`src/rtl/load_store_unit.sv`:
```
// Memory stage: accepts one execute bundle at a time, drives a req/gnt/rvalid
// data-memory port, aligns and extends load data, and presents a registered
// one-cycle writeback bundle to the register file.
//
// Handshakes:
//   ex_valid_i/ex_ready_o : a bundle transfers on the posedge where both are 1;
//                           ex_ready_o is 1 only in IDLE.
//   dmem_req_o/dmem_gnt_i : dmem_req_o stays 1 with we/addr/be/wdata stable
//                           until the posedge where dmem_gnt_i is 1.
//   dmem_rvalid_i         : honoured only in WAIT_RD; ignored in any other state.
//   wb_valid_o            : one-cycle pulse qualifying the held wb_* values.
module load_store_unit #(
  parameter int AWIDTH = 32,
  parameter int DWIDTH = 32
) (
  input  logic              clk,
  input  logic              rst,
  input  logic              ex_valid_i,
  output logic              ex_ready_o,
  input  logic [AWIDTH-1:0] ex_pc_i,
  input  logic [DWIDTH-1:0] ex_alu_res_i,
  input  logic [DWIDTH-1:0] ex_store_data_i,
  input  logic [2:0]        ex_funct3_i,
  input  logic              ex_mem_read_i,
  input  logic              ex_mem_write_i,
  input  logic [4:0]        ex_rd_i,
  input  logic              ex_reg_write_en_i,
  output logic              dmem_req_o,
  output logic              dmem_we_o,
  output logic [AWIDTH-1:0] dmem_addr_o,
  output logic [3:0]        dmem_be_o,
  output logic [DWIDTH-1:0] dmem_wdata_o,
  input  logic              dmem_gnt_i,
  input  logic              dmem_rvalid_i,
  input  logic [DWIDTH-1:0] dmem_rdata_i,
  output logic              wb_valid_o,
  output logic [AWIDTH-1:0] wb_pc_o,
  output logic [4:0]        wb_rd_o,
  output logic              wb_wen_o,
  output logic [DWIDTH-1:0] wb_data_o,
  output logic              misaligned_o
);

  typedef enum logic [1:0] {
    IDLE    = 2'd0,
    REQ     = 2'd1,
    WAIT_RD = 2'd2
  } state_t;

  // state_q is the FSM state observable for debug and checkers
  state_t state_q, state_d;

  // Transaction context captured at accept
  logic [AWIDTH-1:0] pc_q;
  logic [4:0]        rd_q;
  logic              wen_q;
  logic [2:0]        funct3_q;
  logic [1:0]        off_q;
  logic              is_store_q;

  // Decode of the incoming bundle
  logic              accept;
  logic              is_mem;
  logic              is_store;
  logic              fault;
  logic [1:0]        off;
  logic [3:0]        be_d;
  logic [DWIDTH-1:0] wdata_d;

  // Load alignment of the returned word
  logic [7:0]        sel_byte;
  logic [15:0]       sel_half;
  logic [DWIDTH-1:0] load_data;

  assign ex_ready_o = (state_q == IDLE);
  assign dmem_req_o = (state_q == REQ);
  assign accept     = ex_valid_i && ex_ready_o;
  assign is_mem     = ex_mem_read_i || ex_mem_write_i;
  assign is_store   = ex_mem_write_i;
  assign off        = ex_alu_res_i[1:0];

  // Fault decode: bad size encoding or misaligned half/word access
  always_comb begin
    fault = 1'b0;
    if (is_mem) begin
      if (ex_funct3_i == 3'b011 || ex_funct3_i == 3'b110 || ex_funct3_i == 3'b111)
        fault = 1'b1;
      else if (ex_funct3_i[1:0] == 2'b10 && off != 2'b00)
        fault = 1'b1;
      else if (ex_funct3_i[1:0] == 2'b01 && off[0])
        fault = 1'b1;
    end
  end

  // Byte enables and lane-replicated store data; loads read the full word
  always_comb begin
    be_d    = 4'b1111;
    wdata_d = ex_store_data_i;
    if (is_store) begin
      case (ex_funct3_i[1:0])
        2'b00: begin
          be_d    = 4'b0001 << off;
          wdata_d = {4{ex_store_data_i[7:0]}};
        end
        2'b01: begin
          be_d    = off[1] ? 4'b1100 : 4'b0011;
          wdata_d = {2{ex_store_data_i[15:0]}};
        end
        default: begin
          be_d    = 4'b1111;
          wdata_d = ex_store_data_i;
        end
      endcase
    end
  end

  // Select byte/half from the read word and sign- or zero-extend
  always_comb begin
    sel_byte  = dmem_rdata_i[{off_q, 3'b000} +: 8];
    sel_half  = off_q[1] ? dmem_rdata_i[31:16] : dmem_rdata_i[15:0];
    load_data = dmem_rdata_i;
    case (funct3_q[1:0])
      2'b00: load_data = funct3_q[2] ? {{(DWIDTH-8){1'b0}}, sel_byte}
                                     : {{(DWIDTH-8){sel_byte[7]}}, sel_byte};
      2'b01: load_data = funct3_q[2] ? {{(DWIDTH-16){1'b0}}, sel_half}
                                     : {{(DWIDTH-16){sel_half[15]}}, sel_half};
      default: load_data = dmem_rdata_i;
    endcase
  end

  // FSM state register
  always_ff @(posedge clk or posedge rst) begin
    if (rst) state_q <= IDLE;
    else     state_q <= state_d;
  end

  // FSM next state: only valid, non-faulting mem ops leave IDLE
  always_comb begin
    state_d = state_q;
    case (state_q)
      IDLE:    if (accept && is_mem && !fault) state_d = REQ;
      REQ:     if (dmem_gnt_i) state_d = is_store_q ? IDLE : WAIT_RD;
      WAIT_RD: if (dmem_rvalid_i) state_d = IDLE;
      default: state_d = IDLE;
    endcase
  end

  // Capture context, hold the memory request fields, and build writeback
  always_ff @(posedge clk or posedge rst) begin
    if (rst) begin
      pc_q         <= '0;
      rd_q         <= '0;
      wen_q        <= 1'b0;
      funct3_q     <= '0;
      off_q        <= '0;
      is_store_q   <= 1'b0;
      dmem_we_o    <= 1'b0;
      dmem_addr_o  <= '0;
      dmem_be_o    <= '0;
      dmem_wdata_o <= '0;
      wb_valid_o   <= 1'b0;
      wb_pc_o      <= '0;
      wb_rd_o      <= '0;
      wb_wen_o     <= 1'b0;
      wb_data_o    <= '0;
      misaligned_o <= 1'b0;
    end else begin
      wb_valid_o   <= 1'b0;
      misaligned_o <= 1'b0;
      if (accept) begin
        pc_q       <= ex_pc_i;
        rd_q       <= ex_rd_i;
        wen_q      <= ex_reg_write_en_i;
        funct3_q   <= ex_funct3_i;
        off_q      <= off;
        is_store_q <= is_store;
        if (!is_mem) begin
          wb_valid_o <= 1'b1;
          wb_pc_o    <= ex_pc_i;
          wb_rd_o    <= ex_rd_i;
          wb_wen_o   <= ex_reg_write_en_i;
          wb_data_o  <= ex_alu_res_i;
        end else if (fault) begin
          wb_valid_o   <= 1'b1;
          wb_pc_o      <= ex_pc_i;
          wb_rd_o      <= ex_rd_i;
          wb_wen_o     <= 1'b0;
          wb_data_o    <= '0;
          misaligned_o <= 1'b1;
        end else begin
          dmem_we_o    <= is_store;
          dmem_addr_o  <= {ex_alu_res_i[AWIDTH-1:2], 2'b00};
          dmem_be_o    <= be_d;
          dmem_wdata_o <= wdata_d;
        end
      end
      if (state_q == REQ && dmem_gnt_i && is_store_q) begin
        wb_valid_o <= 1'b1;
        wb_pc_o    <= pc_q;
        wb_rd_o    <= rd_q;
        wb_wen_o   <= 1'b0;
        wb_data_o  <= '0;
      end
      if (state_q == WAIT_RD && dmem_rvalid_i) begin
        wb_valid_o <= 1'b1;
        wb_pc_o    <= pc_q;
        wb_rd_o    <= rd_q;
        wb_wen_o   <= wen_q;
        wb_data_o  <= load_data;
      end
    end
  end

endmodule

```
`config.mk`:
```
export PLATFORM = asap7
export DESIGN_NAME = load_store_unit
export DESIGN_NICKNAME = d
export VERILOG_FILES = /design/src/rtl/load_store_unit.sv
export SDC_FILE = /design/constraint.sdc
export NUM_CORES = 1
export LEC_CHECK = 0
export ABC_AREA = 1
export BUFFER_PORTS_ARGS = -buffer_cell BUFx2_ASAP7_75t_R
export CAP_MARGIN = 20
export CORE_MARGIN = 1.5
export CORE_UTILIZATION = 35
export CORNER = WC
export DETAILED_ROUTE_END_ITERATION = 10
export PLACE_DENSITY_LB_ADDON = 0.3
export SLEW_MARGIN = 0
export SYNTH_ARGS = -nofsm -noshare
export SYNTH_HDL_FRONTEND = slang
export SYNTH_SLANG_ARGS = --single-unit
```
`constraint.sdc`:
```
# times in ps, capacitances in fF
create_clock -name clk -period 1100 [get_ports clk]
set_input_delay 110 -clock clk [delete_from_list [all_inputs] [get_ports clk]]
set_output_delay 110 -clock clk [all_outputs]
set_load 1 [all_outputs]
```
==> impl_metrics.tcl, run 1 <==
set metrics [dict create \
    drtIter0Drc 204 \
    reg2reg_slack_ps 308 \
    ant_nets 0 \
    grt_max_degree 77 \
    syn_area_per_cell_um2 0.134 \
    setup-tns-final_ps 0 \
    port_buffers 284 \
    ff_latch_area_um2 70.1 \
    cts.sinks 185 \
    postSynthCellCount 1177 \
    finalCritPeriodShare_pct 72.0 \
    use_m4_pct 4.09 \
    max_freq_ghz 1.26 \
    hold_class "in2reg" \
    crit_type "reg2reg" \
    gp_congestion 0.558 \
    setup_violations 0 \
    first_global_vias 10877 \
    p_per_area_nw_per_um2 4440 \
    switching_share_pct 39.9 \
    diodes 0 \
    drc_errors 0 \
    top_usage_layer "M2" \
    start_util_pct 35.3 \
    grt_use_m2_pct 17.6 \
    slowest_delay_ps 137 \
    seq_area_frac_synth_pct 44.4 \
    power_frac_seq_pct 36.3 \
    io_pins 287 \
    synthDistinctLibCells 28 \
    grt_pass1_wl_mm 6.10 \
    ctsHtreeMaxLevel 4 \
    clockBufferDepth 2 \
    worstMarginPinSlew_ps 271 \
    cp.arrival_ps 883 \
    switchingPower_uw 343 \
    rsz0062_at_grt "no" \
    fillerInstances 2361 \
    fp-row-count 78 \
    post_drt_wl_per_cell_um 2.22 \
    timing.max_cap.violations 0 \
    p_comb_share_pct 49.0 \
    yosysWarnings 1 \
    clockRootBuffer "BUFx4" \
    p_int_uw 516 \
    mostFrequentLayoutCells "BUFx2, DFFASRHQNx1, TIEHIx1" \
    nets 1793 \
    wl_m3_mm 1.81 \
    hpwl_mm 3.06 \
    cts-buffers-inserted 17 \
    status "finished, final reports clean" \
    critPathLaunchType "flip-flop" \
    multiInputGateArea_um2 71.0 \
    ir_drop_uv 1930 \
    relSlewSlack_pct 15.3 \
    vias_per_cell 6.50 \
    crit_path_end_kind "flip-flop" \
    grtUsageTotal_pct 8.23 \
    die-area_um2 587 \
    synth_seq_cells 185 \
    drive_gt1_share_pct 25.6 \
    power.total_uw 861 \
    cp_max_fo 74 \
    slew_violations 0 \
    hold_viol_final 0 \
    overflow 0 \
    coreArea_um2 447 \
    wl_m2_mm 1.49 \
    use_m3_pct 15.3 \
    areaGrowthSynthToFinish_pct 22.9 \
    totalWireLength_mm 4.04 \
    die_h_um 24.2 \
    clock_power_share_pct 14.7 \
    tritoncts "done" \
    path_clk_slew_ps 28 \
    wl_m4_um 460 \
    firstDrtPassIters 3 \
    fp.dieW_um 24.2 \
    crit_top_cell "INVx2" \
    critical_path.cell_chain "INVx2 -> AND3x1 -> INVx2 -> NAND2x2 -> BUFx5 -> NOR2x1 -> AO21x1 -> OAI21x1" \
    syn_area_um2 158 \
    finalClockSkew_ps 8.80 \
    leakagePower_uw 1.74 \
    min_period_ps 792 \
    crit_slowest_cell "BUFx5" \
    crit_required_ps 1191 \
    vias 11814 \
    clk_latency_ps 131 \
    final_common_cell "BUFx2" \
    post_cts.resized_instances 0 \
]
-- synthesized netlist by cell type --
library cell,number,area (µm²)
INVx2,5,0.292
INVx1,179,7.83
NOR3x1,17,2.73
TIEHIx1,1,0.0437
AO21x1,169,14.8
AND3x1,18,1.57
BUFx6f,16,2.33
AND2x2,26,2.27
INVx4,1,0.0875
NAND2x1,124,10.8
AO22x1,8,1.05
NOR2x1,159,13.9
INVx3,1,0.0729
AND4x1,24,2.45
OA21x2,8,0.816
TIELOx1,1,0.0437
OR3x1,1,0.0875
BUFx12f,5,1.31
NOR2x2,4,0.583
AOI21x1,54,6.30
AOI22x1,10,1.46
BUFx2,41,2.99
NAND2x2,1,0.146
BUFx4f,9,1.05
BUFx3,5,0.437
BUFx5,2,0.233
OAI21x1,103,12.0
DFFASRHQNx1,185,70.1
-- worst paths after layout --
check | cells after the start | endpoint | startpoint
max in group asynchronous | 3 | dmem_addr_o[16] | rst
min reg2reg | 2 | wb_pc_o[16] | pc_q[16]
min in group asynchronous | 2 | dmem_wdata_o[21] | rst
max | 8 | wb_pc_o[5] | state_q[1]
min | 2 | dmem_addr_o[20] | ex_alu_res_i[20]
max reg2reg | 8 | wb_pc_o[5] | state_q[1]
-- critical path, delay by kind of cell, from the launching register on --
kind	cells	cell delay, ps
AND/OR/NAND/NOR	3	271
flip-flops	1	112
AO/OA/AOI/OAI	2	63
buffers and inverters	3	247
-- state kept, by name (all words and copies together) (netlist names) --
signal / count
dmem_wdata_o: 32
pc_q: 32
wb_data_o: 32
wb_pc_o: 32
dmem_addr_o: 30
rd_q: 5
wb_rd_o: 5
dmem_be_o: 4
funct3_q: 3
off_q: 2
state_q: 2
dmem_we_o: 1
is_store_q: 1
misaligned_o: 1
wb_valid_o: 1
wb_wen_o: 1
wen_q: 1
-- timing repair --
action                                 in CTS  in global routing
endpoints found under the hold margin       0                 46
hold buffers                                0                 46
setup buffers                               0                  0
-- cells by family after synthesis --
kind of cell	share of synthesized area, %
AND/OR/NAND/NOR	21.9
flip-flops	44.4
other	0.0554
buffers and inverters	10.5
AO/OA/AOI/OAI	23.1
-- routing by layer --
metal | share of wire [%] | vias to the layer above
M7 | 0 | -
M5 | 6.7 | 6
M1 | - | 4487
M6 | 0 | 6
M2 | 37 | 6446
M3 | 45 | 681
M4 | 11 | 188
-- cell type report --
class	count	area share [%]
multi-input combinational	726	36.6
sequential	185	36.1
timing repair buffer	346	13.3
inverter	186	4.29
tie	187	4.22
tap	156	2.34
clock buffer	19	1.95
clock inverter	13	1.10
-- power groups by stage --
stage	Clock, µW	Sequential, µW	Combinational, µW
final	127	312	422
after detailed placement	0	315	421
after CTS	129	312	422
after floorplan	0	311	326
after global routing	135	317	449
after global placement	0	315	418
-- through the flow --
step	instances	setup slack (ps)	utilization [%]	cell area [µm²]	hold WS, ps
global placement	1739	324	41.2	184	105
CTS	1771	333	42.6	190	1.77
finish	1818	308	43.4	194	10.8
detailed placement	1739	317	41.2	184	105
global route	1818	284	43.4	194	0.00246
floorplan	1362	98.8	-	166	106
No activity file was read; power rests on OpenSTA's default activity.
==> run 2: changes to the inputs <==
==> constraint.sdc (replaced) <==
# times in ps, capacitances in fF
create_clock -name clk -period 680 [get_ports clk]
set_input_delay 68 -clock clk [delete_from_list [all_inputs] [get_ports clk]]
set_output_delay 68 -clock clk [all_outputs]
set_load 1 [all_outputs]
==> run 2 against run 1 <==
Net effect: setup slack worse by 250 ps; via count grew 7.5%; largest cell class unchanged; fmax rose by 27%; sequential cell count did not move; core utilization up 3.3 points; critical path type unchanged; sequential power up 62%; first-iteration DRC count up 20%; non-clock buffer count up 207; combinational power rose by 66%; largest power group unchanged.
==> impl_metrics.tcl, run 2 (same netlist as run 1, synthesis figures left out) <==
set metrics [dict create \
    finalCritPeriodShare_pct 92.0 \
    clockRootBuffer "BUFx4" \
    cp_max_fo 17 \
    clk_latency_ps 135 \
    fp-row-count 78 \
    drc_errors 0 \
    start_util_pct 35.3 \
    die_h_um 24.2 \
    overflow 0 \
    coreArea_um2 447 \
    tritoncts "done" \
    mostFrequentLayoutCells "BUFx2, DFFASRHQNx1, TIEHIx1" \
    final_common_cell "BUFx2" \
    rsz0062_at_grt "no" \
    timing.max_cap.violations 0 \
    firstDrtPassIters 4 \
    max_freq_ghz 1.60 \
    port_buffers 284 \
    placed_cell_area_um2 185 \
    relSlewSlack_pct 15.7 \
    grtUsageTotal_pct 8.64 \
    min_period_ps 626 \
    status "finished, final reports clean" \
    critPathLaunchType "flip-flop" \
    ant_nets 0 \
    setup-tns-final_ps 0 \
    io_pins 287 \
    ir_drop_uv 2590 \
    grt_pass1_wl_mm 6.41 \
    drtIter0Drc 244 \
    leakagePower_uw 1.95 \
    cts-buffers-inserted 17 \
    grt_max_degree 89 \
    drive_gt1_share_pct 33.8 \
    diodes 0 \
    gp_congestion 0.565 \
    cp.arrival_ps 726 \
    ctsHtreeMaxLevel 4 \
    vias 12704 \
    hold_viol_final 0 \
    vias_per_cell 6.27 \
    nets 2000 \
    crit_required_ps 780 \
    post_drt_wl_per_cell_um 2.09 \
    totalWireLength_mm 4.22 \
    slew_violations 0 \
    die-area_um2 587 \
    clockBufferDepth 2 \
    cts.sinks 185 \
    crit_path_end_kind "flip-flop" \
    crit_type "reg2reg" \
    hold_class "in2reg" \
    path_clk_slew_ps 26 \
    areaGrowthSynthToFinish_pct 32.2 \
    p_per_area_nw_per_um2 6800 \
    finalClockSkew_ps 8.74 \
    setup_violations 0 \
    worstMarginPinSlew_ps 270 \
    reg2reg_slack_ps 54 \
    final_area_um2 209 \
    first_global_vias 11864 \
    hpwl_mm 3.07 \
    fp.dieW_um 24.2 \
]
run 2: cell types whose count changed in the layout (fill, tap and decap cells not counted), sizes merged:
cell,delta
INV,-3
CKINVDC,-4
BUF,+214
run 2: worst paths after layout:
check,end,start,cells after the start
worst min-delay path,wb_pc_o[11],ex_pc_i[11],5
worst min register to register,wb_pc_o[16],pc_q[16],2
min in group asynchronous,pc_q[5],rst,4
max in group asynchronous,dmem_addr_o[19],rst,5
worst max register to register,wb_data_o[0],state_q[1],9
worst max-delay path,wb_data_o[0],state_q[1],9
run 2: per-layer routing:
metal / up-vias / wire length [µm] / track usage (%)
M1: 4901 / - / -
M3: 734 / 1990 / 16.7
M2: 6888 / 1590 / 19.1
M5: 2 / 224 / 3.12
M4: 179 / 416 / 3.61
M7: - / 0 / 0
M6: 0 / 0 / 0
run 2: area by class of cell:
| type | count | area (µm²) |
|---|---|---|
| fillers | 2326 | 238 |
| multi-input cells | 726 | 71.0 |
| flip-flops and latches | 185 | 70.1 |
| repair buffers | 553 | 41.0 |
| inverters | 186 | 8.35 |
| tie cells | 187 | 8.18 |
| clock buffers | 26 | 4.83 |
| well taps | 156 | 4.55 |
| clock inverters | 6 | 0.612 |
run 2: critical path, cell delays in order, from the launching register on:
cell         delay (ps)
DFFASRHQNx1         111
INVx2                30
AND3x1               49
INVx2                21
NAND2x2              24
BUFx2               100
INVx3                95
OAI21x1              84
OAI21x1              43
NAND2x1              24
run 2: timing repair:
action | in CTS | in global routing
resized for setup | 0 | 0
hold endpoints to repair | 258 | 24
hold buffers | 219 | 24
setup buffers | 0 | 0
run 2: report_power, final:
part / leakage [µW] / total (µW) / internal (µW) / switching (µW)
registers: 0.424 / 505 / 431 / 74.5
logic: 1.42 / 700 / 315 / 383
clock network: 0.108 / 213 / 118 / 95.5
run 2: stage by stage:
step	util, %	hold WS (ps)	setup WS [ps]	std cells	power (µW)
5_1_grt	46.7	0.201	25.1	2025	1490
3_3_place_gp	41.5	105	71.6	1750	1190
4_1_cts	46.3	0.333	56.2	2001	1430
3_5_place_dp	41.5	104	64.5	1750	1190
2_1_floorplan	-	77.2	180	1362	1030
6_report	46.7	13.6	54.3	2025	1420
==> run 3: changes to the inputs <==
--- a/config.mk
+++ b/config.mk
@@ -5,9 +5,7 @@
 export SDC_FILE = /design/constraint.sdc
 export NUM_CORES = 1
 export LEC_CHECK = 0
-export ABC_AREA = 1
 export BUFFER_PORTS_ARGS = -buffer_cell BUFx2_ASAP7_75t_R
-export CAP_MARGIN = 20
 export CORE_MARGIN = 1.5
 export CORE_UTILIZATION = 35
 export CORNER = WC
==> run 3 against run 2 <==
Net effect: register-to-register slack gained 66 ps; critical endpoint is now rd_q[3]; worst hold slack worse by 5.4 ps; clock-buffer cell count shrank 5; synthesized cell count decreased by 18%; largest power group is now registers; combinational power fell by 49%; setup slack gained 66 ps; synthesized area is 13% lower; first-iteration DRC count increased by 31%; critical path depth shrank 4; wire length is 5.4% lower.
==> impl_metrics.tcl, run 3 <==
set metrics [dict create \
    status "finished, final reports clean" \
    hpwl_mm 2.87 \
    port_buffers 284 \
    min_period_ps 559 \
    whs_ps 8.18 \
    rsz0062_at_grt "no" \
    synth_flop_cell "DFFASRHQNx1" \
    drive_gt1_share_pct 47.9 \
    syn_area_per_cell_um2 0.144 \
    critPathLaunchType "flip-flop" \
    nets 1709 \
    vias 11730 \
    p_int_uw 625 \
    yosysTopAreaCell "DFFASRHQNx1" \
    cp_max_fo 49 \
    relSlewSlack_pct 15.7 \
    coreArea_um2 391 \
    syn_area_um2 138 \
    power.total_uw 931 \
    synth_seq_cells 185 \
    ys_top_cells_by_count "DFFASRHQNx1, INVx1, OA21x2" \
    slew_violations 0 \
    synth_top_area_share_pct 50.8 \
    ir_drop_uv 1630 \
    ant_nets 0 \
    hold_viol_final 0 \
    ys_async_sr_fraction_pct 100 \
    synthDistinctLibCells 27 \
    placed_cells 1525 \
    gp_congestion 0.566 \
    max_freq_ghz 1.79 \
    hold_class "in2reg" \
    postSynthCellCount 962 \
    switchingPower_uw 305 \
    worstMarginPinSlew_ps 270 \
    post_cts.resized_instances 0 \
    yosysWarnings 1 \
    clockRootBuffer "BUFx4" \
    cts-buffers-inserted 17 \
    crit_path_end_kind "flip-flop" \
    fp-row-count 73 \
    post_drt_wl_per_cell_um 2.32 \
    vias_per_cell 6.80 \
    leakagePower_uw 1.76 \
    drc_errors 0 \
    switching_share_pct 32.8 \
    setup_ws_ps 121 \
    seq_area_frac_synth_pct 50.8 \
    setup_violations 0 \
    power_frac_seq_pct 39.7 \
    firstDrtPassIters 4 \
    die_h_um 22.9 \
    die-area_um2 523 \
    grt_pass1_wl_mm 6.00 \
    fillerInstances 2019 \
    grtUsageTotal_pct 9.05 \
    fp.dieW_um 22.9 \
    diodes 0 \
    setup-tns-final_ps 0 \
    final_common_cell "BUFx2" \
    clock_power_share_pct 21.7 \
    finalNonFillerCells 1724 \
    start_util_pct 35.4 \
    ctsHtreeMaxLevel 4 \
    overflow 0 \
    synth_most_common_cell "DFFASRHQNx1" \
    first_global_vias 10508 \
    grt_max_degree 78 \
    cts_hold_buf 154 \
    clk_latency_ps 129 \
    crit_type "reg2reg" \
    io_pins 287 \
    p_comb_share_pct 38.6 \
    finalClockSkew_ps 7.97 \
    cts.sinks 185 \
    drtIter0Drc 319 \
    p_per_area_nw_per_um2 5030 \
    clockBufferDepth 2 \
    dp_slack_ps 134 \
    tritoncts "done" \
    finalCritPeriodShare_pct 82.3 \
    totalWireLength_mm 3.99 \
    areaGrowthSynthToFinish_pct 33.9 \
    crit_required_ps 777 \
    cp.arrival_ps 657 \
    mostFrequentLayoutCells "BUFx2, DFFASRHQNx1, TIEHIx1" \
    path_clk_slew_ps 26 \
    yosys-top-cells-area "DFFASRHQNx1, OA21x2, AO21x1, NAND2x1, INVx1" \
    timing.max_cap.violations 0 \
    cts_setup_buffers 0 \
]
run 3: cell types whose count changed in the layout (fill, tap and decap cells not counted), moves of 45 or more:
cell / change
OA211x2: +45
AO21x1: -75
OAI21x1: -103
BUFx2: -81
OA21x2: +97
NOR2x1: -155
run 3: logic make-up after synthesis:
kind of cell / after synthesis / synth area share [%]
AOI/OAI and AO/OA: 329 / 26.4
buffers and inverters: 231 / 9.08
and+or+nand+nor: 215 / 13.7
DFF: 185 / 50.8
other: 2 / 0.0633
run 3: layer usage:
layer  global-route usage (%)  wire (µm)
M7                          0          0
M6                          0          0
M5                       3.68        229
M4                       3.53        493
M3                       16.7       1800
M2                       20.8       1470
run 3: through the flow:
| step | area, µm² | utilization (%) |
|---|---|---|
| floorplan | 146 | - |
| global placement | 168 | 42.9 |
| detailed placement | 168 | 42.9 |
| CTS | 184 | 47.1 |
| global route | 185 | 47.4 |
| finish | 185 | 47.4 |
run 3: final timing paths:
| path | start | end | slack [ps] | depth (start not counted) |
|---|---|---|---|---|
| min in group asynchronous | rst | dmem_addr_o[12] | 8 | 3 |
| hold / removal | dmem_rvalid_i | state_q[1] | 8 | 4 |
| setup reg to reg | state_q[0] | rd_q[3] | 121 | 5 |
| hold reg to reg | wb_data_o[5] | wb_data_o[5] | 84 | 1 |
| max in group asynchronous | rst | wb_data_o[22] | 477 | 4 |
| setup / recovery | state_q[0] | rd_q[3] | 121 | 5 |
run 3: area by class of cell:
| type | count | area (µm²) | share of cell area [%] |
|---|---|---|---|
| tie cells | 187 | 8.18 | 4.42 |
| well taps | 146 | 4.26 | 2.30 |
| flip-flops and latches | 185 | 70.1 | 37.9 |
| clock buffers | 21 | 4.05 | 2.19 |
| inverters | 160 | 7.10 | 3.84 |
| clock inverters | 11 | 1.24 | 0.670 |
| repair buffers | 470 | 34.7 | 18.7 |
| multi-input cells | 544 | 55.4 | 29.9 |
run 3: power groups by stage:
stage               combinational (µW)  clock, µW  sequential (µW)
floorplan                          236          0              371
global placement                   345          0              374
detailed placement                 346          0              375
CTS                                361        207              370
global route                       381        215              373
finish                             359        202              370
run 3: worst max-delay path, cell delays in order, from the launching register on:
cell and delay, ps:
DFFASRHQNx1 124, AND2x2 55, NAND2x1 30, BUFx3 88, BUFx3 138, OA21x2 69
